This run uses the IHP SG13G2 PDK with a modified .lib file. The gates' delay, capacitance and power values were changed, so the results differ from those of the original IHP SG13G2. The other PDK files (.lef, .gds, wire RC) are unchanged.

## src/rtl/amba_axi4_pkg.sv

```systemverilog
// Shared AXI4 definitions for the write responder slice.
//   resp_t     : AXI response codes carried on BRESP
//   BYTE_WIDTH : bits per WSTRB lane
//   lane_bits  : number of byte-offset address bits for a given data width
package amba_axi4_pkg;

    typedef enum logic [1:0] {
        OKAY   = 2'b00,
        EXOKAY = 2'b01,
        SLVERR = 2'b10,
        DECERR = 2'b11
    } resp_t;

    localparam int BYTE_WIDTH = 8;

    function automatic int lane_bits(input int data_width);
        return $clog2(data_width / BYTE_WIDTH);
    endfunction

endpackage

```

## src/rtl/amba_axi4_hold_reg.sv

```systemverilog
// One-entry holding buffer for a single AXI channel.
//   clk, rst_n : clock, async active-low reset
//   valid      : channel VALID from the manager
//   ready      : channel READY back to the manager (registered, = !full)
//   payload    : channel payload captured on valid && ready
//   data       : held payload
//   full       : buffer occupied
//   clear      : release the entry (only asserted while full)
module amba_axi4_hold_reg #(
    parameter int WIDTH = 32
) (
    input  logic             clk,
    input  logic             rst_n,
    input  logic             valid,
    output logic             ready,
    input  logic [WIDTH-1:0] payload,
    output logic [WIDTH-1:0] data,
    output logic             full,
    input  logic             clear
);

    assign ready = !full;

    always_ff @(posedge clk or negedge rst_n) begin
        if (!rst_n) begin
            full <= 1'b0;
            data <= '0;
        end else if (clear) begin
            full <= 1'b0;
        end else if (valid && !full) begin
            full <= 1'b1;
            data <= payload;
        end
    end

endmodule

```

## src/rtl/amba_axi4_write_responder.sv

```systemverilog
// AXI4 write-only register bank responder.
//   ACLK, ARESETn        : clock, async active-low reset
//   AWVALID/AWREADY/...  : write address channel (AWPROT ignored)
//   WVALID/WREADY/...    : write data channel with byte strobes
//   BVALID/BREADY/BRESP  : write response channel (OKAY or SLVERR)
//   REG_Q                : flattened register contents, reg i at [i*DATA_WIDTH +: DATA_WIDTH]
module amba_axi4_write_responder
    import amba_axi4_pkg::*;
#(
    parameter int ADDRESS_WIDTH = 32,
    parameter int DATA_WIDTH    = 32,
    parameter int NUM_REGS      = 16
) (
    input  logic                           ACLK,
    input  logic                           ARESETn,
    input  logic                           AWVALID,
    output logic                           AWREADY,
    input  logic [ADDRESS_WIDTH-1:0]       AWADDR,
    input  logic [2:0]                     AWPROT,
    input  logic                           WVALID,
    output logic                           WREADY,
    input  logic [DATA_WIDTH-1:0]          WDATA,
    input  logic [DATA_WIDTH/8-1:0]        WSTRB,
    output logic                           BVALID,
    input  logic                           BREADY,
    output logic [1:0]                     BRESP,
    output logic [NUM_REGS*DATA_WIDTH-1:0] REG_Q
);

    localparam int STRB_WIDTH = DATA_WIDTH / BYTE_WIDTH;
    localparam int LANE_BITS  = lane_bits(DATA_WIDTH);
    localparam int IDX_BITS   = $clog2(NUM_REGS);

    logic                     aw_full;
    logic                     w_full;
    logic [ADDRESS_WIDTH-1:0] aw_addr;
    logic [DATA_WIDTH-1:0]    w_data;
    logic [STRB_WIDTH-1:0]    w_strb;
    logic                     commit;
    logic                     wr_ok;
    logic [IDX_BITS-1:0]      idx;
    resp_t                    bresp_q;
    logic                     unused_prot;

    assign unused_prot = ^AWPROT;

    amba_axi4_hold_reg #(.WIDTH(ADDRESS_WIDTH)) u_aw_hold (
        .clk     (ACLK),
        .rst_n   (ARESETn),
        .valid   (AWVALID),
        .ready   (AWREADY),
        .payload (AWADDR),
        .data    (aw_addr),
        .full    (aw_full),
        .clear   (commit)
    );

    amba_axi4_hold_reg #(.WIDTH(DATA_WIDTH + STRB_WIDTH)) u_w_hold (
        .clk     (ACLK),
        .rst_n   (ARESETn),
        .valid   (WVALID),
        .ready   (WREADY),
        .payload ({WSTRB, WDATA}),
        .data    ({w_strb, w_data}),
        .full    (w_full),
        .clear   (commit)
    );

    // A pending response blocks commit, so nothing commits on the B-handshake edge.
    assign commit = aw_full && w_full && !BVALID;

    // Every address bit above the index field must be zero: no aliasing.
    assign idx   = aw_addr[LANE_BITS +: IDX_BITS];
    assign wr_ok = (aw_addr[LANE_BITS-1:0] == '0) &&
                   ((aw_addr >> (LANE_BITS + IDX_BITS)) == '0);

    always_ff @(posedge ACLK or negedge ARESETn) begin
        if (!ARESETn) begin
            REG_Q <= '0;
        end else if (commit && wr_ok) begin
            for (int k = 0; k < STRB_WIDTH; k++) begin
                if (w_strb[k]) begin
                    REG_Q[int'(idx) * DATA_WIDTH + k * BYTE_WIDTH +: BYTE_WIDTH] <=
                        w_data[k * BYTE_WIDTH +: BYTE_WIDTH];
                end
            end
        end
    end

    always_ff @(posedge ACLK or negedge ARESETn) begin
        if (!ARESETn) begin
            BVALID  <= 1'b0;
            bresp_q <= OKAY;
        end else if (commit) begin
            BVALID  <= 1'b1;
            bresp_q <= wr_ok ? OKAY : SLVERR;
        end else if (BVALID && BREADY) begin
            BVALID  <= 1'b0;
        end
    end

    assign BRESP = bresp_q;

endmodule

```

## config.mk

```make
export PLATFORM = ihp-sg13g2
export DESIGN_NAME = amba_axi4_write_responder
export DESIGN_NICKNAME = d
export VERILOG_FILES = /design/src/rtl/amba_axi4_pkg.sv /design/src/rtl/amba_axi4_hold_reg.sv /design/src/rtl/amba_axi4_write_responder.sv
export SDC_FILE = /design/constraint.sdc
export NUM_CORES = 1
export LEC_CHECK = 0
export ABC_AREA = 1
export BUFFER_PORTS_ARGS = -buffer_cell sg13g2_buf_1
export CORE_MARGIN = 30
export CORE_UTILIZATION = 35
export DETAILED_ROUTE_END_ITERATION = 10
export GPL_TIMING_DRIVEN = 1
export LIB_FILES = /design/modified/sg13g2_stdcell_typ_1p20V_25C.lib
export PLACE_DENSITY = 0.5
export SYNTH_ARGS = -nofsm -noshare
export SYNTH_HDL_FRONTEND = slang
export SYNTH_SLANG_ARGS = --single-unit
export TNS_END_PERCENT = 30
```

## constraint.sdc

```tcl
create_clock -name ACLK -period 2.4 [get_ports ACLK]
set_clock_uncertainty 0.1 [all_clocks]
set_input_delay 0.24 -clock ACLK [delete_from_list [all_inputs] [get_ports ACLK]]
set_output_delay 0.24 -clock ACLK [all_outputs]
set_load 0.01 [all_outputs]
```

## ihp-sg13g2_excerpts/config.mk

```make
# Some lines of ihp-sg13g2/config.mk
# A value set with ?= is a default, which the design's own settings replace.
export DONT_USE_CELLS += \
sg13g2_lgcp_1 \
sg13g2_sighold \
sg13g2_slgcp_1 \
sg13g2_dfrbp_2
export MIN_ROUTING_LAYER    ?= Metal2
export MAX_ROUTING_LAYER    ?= Metal5
```

## ihp-sg13g2_excerpts/tech.lef

```lef
# Some lines of ihp-sg13g2/lef/sg13g2_tech.lef
LAYER Metal1
  TYPE ROUTING ;
  DIRECTION HORIZONTAL ;
  PITCH 0.42 ;
  WIDTH 0.16 ;
END Metal1
LAYER Metal2
  TYPE ROUTING ;
  DIRECTION VERTICAL ;
  PITCH 0.48 ;
  WIDTH 0.20 ;
END Metal2
LAYER Metal3
  TYPE ROUTING ;
  DIRECTION HORIZONTAL ;
  PITCH 0.42 ;
  WIDTH 0.20 ;
END Metal3
LAYER Metal4
  TYPE ROUTING ;
  DIRECTION VERTICAL ;
  PITCH 0.48 ;
  WIDTH 0.20 ;
END Metal4
LAYER Metal5
  TYPE ROUTING ;
  DIRECTION HORIZONTAL ;
  PITCH 0.42 ;
  WIDTH 0.20 ;
END Metal5
# Some lines of ihp-sg13g2/lef/sg13g2_stdcell.lef
SITE CoreSite
  CLASS CORE ;
  SIZE 0.48 BY 3.78 ;
END CoreSite
```

## ihp-sg13g2_excerpts/setRC.tcl

```tcl
# Some lines of ihp-sg13g2/setRC.tcl
# Resistance in kohm and capacitance in pF, per um of wire. Final timing uses extracted values instead.
set_layer_rc -layer Metal2 -resistance 2.53519E-03 -capacitance 1.69121E-04
set_layer_rc -layer Metal3 -resistance 1.54329E-03 -capacitance 1.82832E-04
set_layer_rc -layer Metal4 -resistance 6.31424E-04 -capacitance 1.66454E-04
set_layer_rc -layer Metal5 -resistance 6.84051E-04 -capacitance 8.57431E-05
set_wire_rc -signal -resistance 2.07259E-03 -capacitance 1.73072E-04
set_wire_rc -clock -resistance 2.48603E-03 -capacitance 1.44812E-04
```

## ihp-sg13g2_excerpts/modified/cells.lib

```liberty
/* Modified .lib (not the original IHP SG13G2 values) */
/* Excerpt of the modified library that the flow read. It holds, for a selection of cell families,
   the type with the most instances after synthesis. Some cells of the worst setup path after
   synthesis are included. Some of that path's arcs have their delay table, with only the index
   points near the path's slews and loads. The other tables are samples, cut to their first index
   points. Everything else is left out. */
/* /design/modified/sg13g2_stdcell_typ_1p20V_25C.lib (modified) */
library (sg13g2_stdcell_typ_1p20V_25C) {
  delay_model : table_lookup;
  capacitive_load_unit (1,pf);
  leakage_power_unit : "1pW";
  time_unit : "1ns";
  voltage_unit : "1V";
  nom_voltage : 1.2;
  power_lut_template (POWER_7x7ds1) {
    variable_1 : input_transition_time;
    variable_2 : total_output_net_capacitance;
  }
  lu_table_template (TIMING_DELAY_7x7ds1) {
    variable_1 : input_net_transition;
    variable_2 : total_output_net_capacitance;
  }
  power_lut_template (passive_POWER_7x1ds1) {
    variable_1 : input_transition_time;
  }
  cell (sg13g2_a21oi_1) {
    area : 9.072;
    cell_leakage_power : 41.2117;
    pin (Y) {
      direction : "output";
      function : "!((A1*A2)+B1)";
      timing () {
        related_pin : "A1";
        timing_sense : negative_unate;
        timing_type : combinational;
        cell_rise (TIMING_DELAY_7x7ds1) {
          index_1 ("0.0186, 0.0966, 0.174");
          index_2 ("0.001, 0.0234");
          values ( \
            "0.0853766, 0.325239", \
            "0.132219, 0.384315", \
            "0.157861, 0.433983" \
          );
        }
      }
    }
    pin (A1) {
      direction : "input";
      capacitance : 0.00295364;
    }
    pin (A2) {
      direction : "input";
      capacitance : 0.0029885;
    }
    pin (B1) {
      direction : "input";
      capacitance : 0.00282072;
    }
  }
  cell (sg13g2_buf_16) {
    area : 45.36;
    pin (X) {
      direction : "output";
      function : "A";
      timing () {
        related_pin : "A";
        timing_sense : positive_unate;
        timing_type : combinational;
        cell_fall (TIMING_DELAY_7x7ds1) {
          index_1 ("0.0186, 0.0966");
          index_2 ("0.001, 0.3744, 0.624");
          values ( \
            "0.118671, 0.243573, 0.310787", \
            "0.188295, 0.315629, 0.382678" \
          );
        }
      }
    }
    pin (A) {
      direction : "input";
      capacitance : 0.0144924;
    }
  }
  cell (sg13g2_buf_2) {
    area : 9.072;
    cell_leakage_power : 105.296;
    pin (X) {
      direction : "output";
      function : "A";
    }
    pin (A) {
      direction : "input";
      capacitance : 0.00222637;
    }
  }
  cell (sg13g2_buf_8) {
    area : 23.5872;
    pin (X) {
      direction : "output";
      function : "A";
      timing () {
        related_pin : "A";
        timing_sense : positive_unate;
        timing_type : combinational;
        cell_fall (TIMING_DELAY_7x7ds1) {
          index_1 ("0.0186, 0.0966");
          index_2 ("0.001, 0.1872");
          values ( \
            "0.118517, 0.241738", \
            "0.188372, 0.313868" \
          );
        }
      }
    }
    pin (A) {
      direction : "input";
      capacitance : 0.00728091;
    }
  }
  cell (sg13g2_dfrbpq_1) {
    area : 48.9888;
    cell_leakage_power : 275.679;
    pin (Q) {
      direction : "output";
      function : "IQ";
      timing () {
        related_pin : "CLK";
        timing_sense : non_unate;
        timing_type : rising_edge;
        cell_rise (TIMING_DELAY_7x7ds1) {
          index_1 ("0.0186, 0.0966, 0.174");
          index_2 ("0.001, 0.0234");
          values ( \
            "0.231342, 0.327903", \
            "0.286947, 0.384359", \
            "0.324937, 0.42217" \
          );
        }
      }
    }
    pin (CLK) {
      direction : "input";
      capacitance : 0.00265889;
      internal_power () {
        rise_power (passive_POWER_7x1ds1) {
          index_1 ("0.0186, 0.0966");
          values ( \
            "0.00662808, 0.0063963" \
          );
        }
      }
    }
    pin (D) {
      direction : "input";
      capacitance : 0.00136284;
    }
    pin (RESET_B) {
      direction : "input";
      capacitance : 0.00488319;
    }
    ff (IQ,IQN) {
      clear : "RESET_B'";
      clocked_on : "CLK";
      next_state : "D";
    }
  }
  cell (sg13g2_inv_1) {
    area : 5.4432;
    cell_leakage_power : 49.1425;
    pin (Y) {
      direction : "output";
      function : "!(A)";
      internal_power () {
        related_pin : "A";
        rise_power (POWER_7x7ds1) {
          index_1 ("0.0186, 0.0966");
          index_2 ("0.001, 0.0234, 0.039");
          values ( \
            "0.000926206, 0.00119104, 0.0011874", \
            "0.000925931, 0.00104362, 0.00109038" \
          );
        }
      }
    }
    pin (A) {
      direction : "input";
      capacitance : 0.00306817;
    }
  }
  cell (sg13g2_inv_4) {
    area : 10.8864;
    pin (Y) {
      direction : "output";
      function : "!(A)";
      timing () {
        related_pin : "A";
        timing_sense : negative_unate;
        timing_type : combinational;
        cell_fall (TIMING_DELAY_7x7ds1) {
          index_1 ("0.0966, 0.174");
          index_2 ("0.001, 0.0936");
          values ( \
            "0.0409348, 0.150627", \
            "0.0511154, 0.194083" \
          );
        }
      }
    }
    pin (A) {
      direction : "input";
      capacitance : 0.0120066;
    }
  }
  cell (sg13g2_mux2_1) {
    area : 18.144;
    cell_leakage_power : 110.853;
    pin (X) {
      direction : "output";
      function : "(!S*A0)+(S*A1)";
      timing () {
        related_pin : "A0";
        timing_sense : positive_unate;
        timing_type : combinational;
        cell_rise (TIMING_DELAY_7x7ds1) {
          index_1 ("0.0186, 0.0966, 0.174");
          index_2 ("0.001, 0.0234, 0.039");
          values ( \
            "0.122087, 0.231219, 0.299815", \
            "0.176967, 0.286613, 0.355359", \
            "0.214313, 0.325339, 0.394305" \
          );
        }
      }
    }
    pin (A0) {
      direction : "input";
      capacitance : 0.00275274;
    }
    pin (A1) {
      direction : "input";
      capacitance : 0.00285576;
    }
    pin (S) {
      direction : "input";
      capacitance : 0.00499981;
    }
  }
  cell (sg13g2_nand2_1) {
    area : 7.2576;
    cell_leakage_power : 60.1217;
    pin (Y) {
      direction : "output";
      function : "!(A*B)";
    }
    pin (A) {
      direction : "input";
      capacitance : 0.00294365;
    }
    pin (B) {
      direction : "input";
      capacitance : 0.00303768;
    }
  }
  cell (sg13g2_nand2_2) {
    area : 10.8864;
    pin (Y) {
      direction : "output";
      function : "!(A*B)";
      timing () {
        related_pin : "B";
        timing_sense : negative_unate;
        timing_type : combinational;
        cell_fall (TIMING_DELAY_7x7ds1) {
          index_1 ("0.0186, 0.0966, 0.174");
          index_2 ("0.001, 0.0468");
          values ( \
            "0.0476265, 0.189123", \
            "0.0814448, 0.241617", \
            "0.100431, 0.286418" \
          );
        }
      }
    }
    pin (A) {
      direction : "input";
      capacitance : 0.00570345;
    }
    pin (B) {
      direction : "input";
      capacitance : 0.00582739;
    }
  }
  cell (sg13g2_nor2_1) {
    area : 7.2576;
    cell_leakage_power : 31.5109;
    pin (Y) {
      direction : "output";
      function : "!(A+B)";
      internal_power () {
        related_pin : "B";
        rise_power (POWER_7x7ds1) {
          index_1 ("0.0186, 0.0966");
          index_2 ("0.001, 0.0234, 0.039");
          values ( \
            "0.00141704, 0.00168208, 0.00168367", \
            "0.00136412, 0.0015214, 0.00154393" \
          );
        }
      }
    }
    pin (A) {
      direction : "input";
      capacitance : 0.00255417;
    }
    pin (B) {
      direction : "input";
      capacitance : 0.00245201;
    }
  }
  cell (sg13g2_nor3_2) {
    area : 16.3296;
    pin (Y) {
      direction : "output";
      function : "!(A+B+C)";
      timing () {
        related_pin : "B";
        timing_sense : negative_unate;
        timing_type : combinational;
        cell_rise (TIMING_DELAY_7x7ds1) {
          index_1 ("0.0186, 0.0966, 0.174");
          index_2 ("0.001, 0.0468");
          values ( \
            "0.0634036, 0.264007", \
            "0.0874587, 0.292518", \
            "0.101729, 0.318182" \
          );
        }
      }
    }
    pin (A) {
      direction : "input";
      capacitance : 0.00483814;
    }
    pin (B) {
      direction : "input";
      capacitance : 0.00483151;
    }
    pin (C) {
      direction : "input";
      capacitance : 0.00468035;
    }
  }
  cell (sg13g2_nor4_2) {
    area : 21.7728;
    pin (Y) {
      direction : "output";
      function : "!(A+B+C+D)";
      timing () {
        related_pin : "D";
        timing_sense : negative_unate;
        timing_type : combinational;
        cell_rise (TIMING_DELAY_7x7ds1) {
          index_1 ("0.0186, 0.0966, 0.174");
          index_2 ("0.001, 0.0468, 0.078");
          values ( \
            "0.0610206, 0.333116, 0.514132", \
            "0.0848065, 0.35822, 0.539937", \
            "0.102322, 0.384979, 0.566519" \
          );
        }
      }
    }
    pin (A) {
      direction : "input";
      capacitance : 0.00483746;
    }
    pin (B) {
      direction : "input";
      capacitance : 0.00480241;
    }
    pin (C) {
      direction : "input";
      capacitance : 0.00476453;
    }
    pin (D) {
      direction : "input";
      capacitance : 0.00464853;
    }
  }
  cell (sg13g2_o21ai_1) {
    area : 9.072;
    cell_leakage_power : 98.7792;
    pin (Y) {
      direction : "output";
      function : "!((A1+A2)*B1)";
      timing () {
        related_pin : "A1";
        timing_sense : negative_unate;
        timing_type : combinational;
        cell_rise (TIMING_DELAY_7x7ds1) {
          index_1 ("0.0186, 0.0966, 0.174");
          index_2 ("0.001, 0.0234");
          values ( \
            "0.119646, 0.400292", \
            "0.170673, 0.458297", \
            "0.203852, 0.507939" \
          );
        }
      }
    }
    pin (A1) {
      direction : "input";
      capacitance : 0.00350641;
    }
    pin (A2) {
      direction : "input";
      capacitance : 0.00347422;
    }
    pin (B1) {
      direction : "input";
      capacitance : 0.00333802;
    }
  }
  cell (sg13g2_tielo) {
    area : 7.2576;
    cell_leakage_power : 20.8253;
    pin (L_LO) {
      direction : "output";
      function : "0";
    }
  }
}
```

(results with the modified .lib)
The excerpt's cells in the synthesized netlist
Cells by type: dfrbpq_1 (number 584, area of all instances 28609.5 um2); nor2_1 (number 578, area of all instances 4194.9 um2); inv_1 (number 552, area of all instances 3004.6 um2); nor4_2 (number 274, area of all instances 5965.7 um2); buf_2 (number 100, area of all instances 907.2 um2); nor3_2 (number 95, area of all instances 1551.3 um2); buf_8 (number 90, area of all instances 2122.8 um2); mux2_1 (number 44, area of all instances 798.3 um2); buf_16 (number 34, area of all instances 1542.2 um2); nand2_1 (number 25, area of all instances 181.4 um2); a21oi_1 (number 23, area of all instances 208.7 um2); nand2_2 (number 5, area of all instances 54.4 um2); o21ai_1 (number 5, area of all instances 45.4 um2); inv_4 (number 4, area of all instances 43.5 um2); tielo (number 1, area of all instances 7.3 um2); other types (9) (number 955, area of all instances 9191.8 um2); total (number 3369, area of all instances 58429.1 um2).

Slew, load and delay along the worst setup path after synthesis
OpenSTA, ideal clock, no wires.

Kind: reg-to-reg. Clock arrival at the launching flip-flop: 0.0000 ns.

Arcs: dfrbpq_1 (arc CLK->Q, edges rise->rise, input slew 0.0000 ns, load capacitance 0.0179 pF, cell delay 0.2909 ns, arrival at the output 0.2909 ns); inv_4 (arc A->Y, edges rise->fall, input slew 0.1216 ns, load capacitance 0.0178 pF, cell delay 0.0661 ns, arrival at the output 0.3570 ns); nor3_2 (arc B->Y, edges fall->rise, input slew 0.0465 ns, load capacitance 0.0155 pF, cell delay 0.1361 ns, arrival at the output 0.4931 ns); nand2_2 (arc B->Y, edges rise->fall, input slew 0.1336 ns, load capacitance 0.0049 pF, cell delay 0.1052 ns, arrival at the output 0.5984 ns); nor2_2 (arc A->Y, edges fall->rise, input slew 0.0568 ns, load capacitance 0.0061 pF, cell delay 0.0654 ns, arrival at the output 0.6638 ns); nand2_2 (arc B->Y, edges rise->fall, input slew 0.0467 ns, load capacitance 0.0072 pF, cell delay 0.0797 ns, arrival at the output 0.7435 ns); buf_8 (arc A->X, edges fall->fall, input slew 0.0604 ns, load capacitance 0.0286 pF, cell delay 0.1743 ns, arrival at the output 0.9179 ns); buf_16 (arc A->X, edges fall->fall, input slew 0.0519 ns, load capacitance 0.0548 pF, cell delay 0.1665 ns, arrival at the output 1.0844 ns); buf_16 (arc A->X, edges fall->fall, input slew 0.0512 ns, load capacitance 0.0998 pF, cell delay 0.1810 ns, arrival at the output 1.2654 ns); buf_16 (arc A->X, edges fall->fall, input slew 0.0664 ns, load capacitance 0.0449 pF, cell delay 0.1762 ns, arrival at the output 1.4416 ns); nor4_2 (arc D->Y, edges fall->rise, input slew 0.0487 ns, load capacitance 0.0025 pF, cell delay 0.0792 ns, arrival at the output 1.5208 ns); nor2_1 (arc B->Y, edges rise->fall, input slew 0.1038 ns, load capacitance 0.0014 pF, cell delay 0.0446 ns, arrival at the output 1.5655 ns).

Arrival time: 1.5655 ns. Required time: 2.1214 ns. Path slack: 0.5560 ns.

(results with the modified .lib)
==> summary.md <==
| Metric | Value |
|---|---|
| Critical Path Fanout Max | `8` |
| Worst-path clk slew | `~0.050 ns` |
| Req. time, crit path | `2.83 ns` |
| Initial drt markers | `1254` |
| Port Buffers | `between 500 and 600` |
| CTS tree | `done` |
| Clk buf depth | `3` |
| Worst hold start | `REG_Q[422]$_DFFE_PN0P_` |
| Worst skew pair latency | `about 0.7 ns` |
| Vias in the first global route | `26848` |
| Worst vdd ir | `about 6200 uV` |
| Area share of and/or/nand/nor cells after synthesis | `34.0%` |
| Ys flop type | `dfrbpq_1` |
| Placed insts | `4244` |
| Placed wire-length estimate | `~130 mm` |
| Static Leak | `roughly 2500 nW` |
| Mux share of post-synthesis cell area | `roughly 1.4%` |
| Die Width | `469 um` |
| DIE AREA | `roughly 220000 um2` |
| Total core area | `167000 um2` |
| Final Cell Area | `about 70000 um2` |
| IO Count | `between 500 and 600` |
| Kind of critical path | `register to register` |
| Routed WL | `~160 mm` |
| Relative slew slack | `between 70% and 80%` |
| Hold EP | `REG_Q[422]$_DFFE_PN0P_` |
| Power Density | `roughly 290 nW/um2` |
| CTS H-Tree Depth | `4` |
| Mean Syn Cell Area | `between 15 and 20 um2` |
| RR Startpoint | `u_aw_hold.full$_DFFE_PN0P_` |
| Final Hold Fails | `0` |
| Commonest cells in the netlist | `dfrbpq_1 (584), nor2_1 (578), inv_1 (552), nor2b_1 (514), nor4_2 (274)` |
| RSZ-0062 raised after global routing | `true` |
| Clock root buffer | `buf_16` |
| Max-fanout violation count | `3` |
| Area leader, netlist | `dfrbpq_1` |
| Drc violations | `0` |
| First-pass GRT wire length | `226 mm` |
| Initial Util | `between 30% and 40%` |
| Final Setup Violations | `0` |
| Gr ovfl total | `0` |
| Setup tns final | `0 ns` |
| Reg2Reg Depth | `9` |
| Vias | `approximately 25000` |
| Min Hold Slack | `about 0.37 ns` |
| Pins Over Slew Limit | `0` |
| Synth warn | `1` |
| Worst Setup End Kind | `register` |
| DRT antenna net count | `0` |
| Post-Synthesis Cell Area | `roughly 58000 um2` |
| Main combinational cell family by area after synthesis | `simple AND/OR/NAND/NOR gates` |
| Register area share after synthesis | `49.0%` |
| WL/cell | `about 36 um` |
| R2R Setup Slk | `between 0.09 and 0.1 ns` |
| Well Taps | `0` |
| Synth area leaders | `dfrbpq_1 (49%), nor4_2 (10%), nor2b_1 (8.0%)` |
| Routability cong. | `~0.57` |
| Failing checks | `fanout limit` |
| Vias per inst | `roughly 5.7` |
| Share of layout cells above drive strength 1 | `16.9%` |
| Pin count of the biggest net entering global routing | `17` |
| Max Freq | `approximately 430 MHz` |
| Die Y | `roughly 470 um` |
| Most frequent cell after synthesis | `dfrbpq_1` |
| Cell row count | `between 100 and 150` |
| Share of the synthesized area in the top cell type | `between 40% and 50%` |
| Nets | `4491` |
| Placed Area | `a little over 60000 um2` |
| Critical path arrival | `~2.7 ns` |
| Slew @ Worst Pin | `around 0.70 ns` |
| Outcome | `finished, violations left` |
| Post-Synthesis Cells | `about 3400` |
| Worst hold path type | `register to register` |
| Fillers | `around 10000` |
| Hold path cells | `3` |
| Post-synthesis xor/xnor area fraction | `0%` |
| DRT Pass-1 Iters | `5` |
| FF-to-FF End | `REG_Q[165]$_DFFE_PN0P_` |
| Area Growth Syn to Fin | `16.5%` |
| Yosys reg bits | `584` |
| Tcrit/Tclk final | `between 90% and 100%` |
| CTS Buf Count | `90` |
| Initial antenna violation count | `0` |
| Cell variety after synth | `24` |
| Worst setup SP type | `register` |
| Complex-gate fraction of the synthesized area | `less than 1%` |
| Post-Layout Cell Count | `about 4400` |
| Clock Sinks | `a little under 600` |
| Syn Nets | `~3400` |
| Max Cap Viol | `0` |
| GRT Total Usage | `9.23%` |
| Fin crit period | `2.30 ns` |
-- through the flow --
step	utilization, %	worst slack [ns]	power, W
4_1_cts	40.5	-0.112	0.0199
6_report	40.9	0.0992	0.0198
3_5_place_dp	37.1	-0.179	0.0133
5_1_grt	40.8	-0.0476	0.0208
2_1_floorplan	-	0.556	0.0112
3_3_place_gp	37.1	-0.165	0.0132
-- cell type report --
cell class / instances / area, um2 / area share (%)
clock buffer: 97 / 4400 / 6.46
tie: 1 / 7.26 / 0.0107
timing repair buffer: 1298 / 10900 / 16.0
multi-input combinational: 1874 / 21000 / 30.8
inverter: 566 / 3140 / 4.61
sequential: 584 / 28600 / 42.0
antenna: 6 / 32.7 / 0.0480
-- sequential cells by signal, indices dropped and copies added, names as in the netlist --
signal	flops
BVALID	1
u_aw_hold.full	1
REG_Q	512
u_aw_hold.data	32
u_w_hold.full	1
BRESP	1
u_w_hold.data	36
-- per-layer routing --
metal | vias up | global-route usage (%) | wire, um
Metal3 | 292 | 16.5 | 78600
Metal2 | 11728 | 20.7 | 79300
Metal1 | 13233 | - | -
Metal4 | 0 | 0.0262 | 2030
Metal5 | - | 0 | 0
-- worst max-delay path, stage by stage (launching register included) --
cell and delay (ns):
dfrbpq_1 0.34, nand3_1 0.20, nor2_2 0.08, nand2_2 0.10, nor2_2 0.10, nand2_2 0.41
buf_2 0.41, buf_1 0.25, nor3_2 0.10, nor2_1 0.05
-- worst max-delay path by stage --
stage                                        startpoint                endpoint  slack (ns)
after floorplan              u_aw_hold.full$_DFFE_PN0P_  REG_Q[179]$_DFFE_PN0P_        0.56
after global placement    u_aw_hold.data[8]$_DFFE_PN0P_  REG_Q[118]$_DFFE_PN0P_       -0.17
after detailed placement  u_aw_hold.data[9]$_DFFE_PN0P_  REG_Q[118]$_DFFE_PN0P_       -0.18
after CTS                 u_aw_hold.data[5]$_DFFE_PN0P_   REG_Q[62]$_DFFE_PN0P_       -0.11
after global routing      u_aw_hold.data[9]$_DFFE_PN0P_  REG_Q[165]$_DFFE_PN0P_       -0.05
final                        u_aw_hold.full$_DFFE_PN0P_  REG_Q[165]$_DFFE_PN0P_         0.1
-- power by group --
group / internal, W / total, W / switching, W
Sequential: 0.00831 / 0.00870 / 0.000382
Clock: 0.00368 / 0.00657 / 0.00289
Combinational: 0.000876 / 0.00453 / 0.00366
-- repair_timing --
action                                 in CTS  in global routing
setup buffers                               1                  8
setup endpoints to repair                 305                507
endpoints found under the hold margin      70                  0
pin swaps                                   3                 19
hold buffers                               70                  0
gates resized for setup                    24                 94
-- logic make-up (layout without fill, tap and decap cells) --
kind of cell           count (synthesis)  in the layout
AND/OR/NAND/NOR                     1802           1802
multiplexers                          44             44
AO/OA/AOI/OAI                         28             28
flip-flops                           584            584
buffers and inverters                910           1961
other                                  1              7
-- placed cells by master, fill, tap and decap left out, types with 44 or more instances in the layout --
cell / n
buf_1: 994
buf_16: 98
buf_2: 183
dfrbpq_1: 581
dlygate4sd3_1: 70
inv_1: 552
mux2_1: 44
nor2_1: 567
nor2b_1: 514
nor3_1: 79
nor3_2: 97
nor4_1: 217
nor4_2: 274
Note: power is estimated with default switching activity, not from simulation.
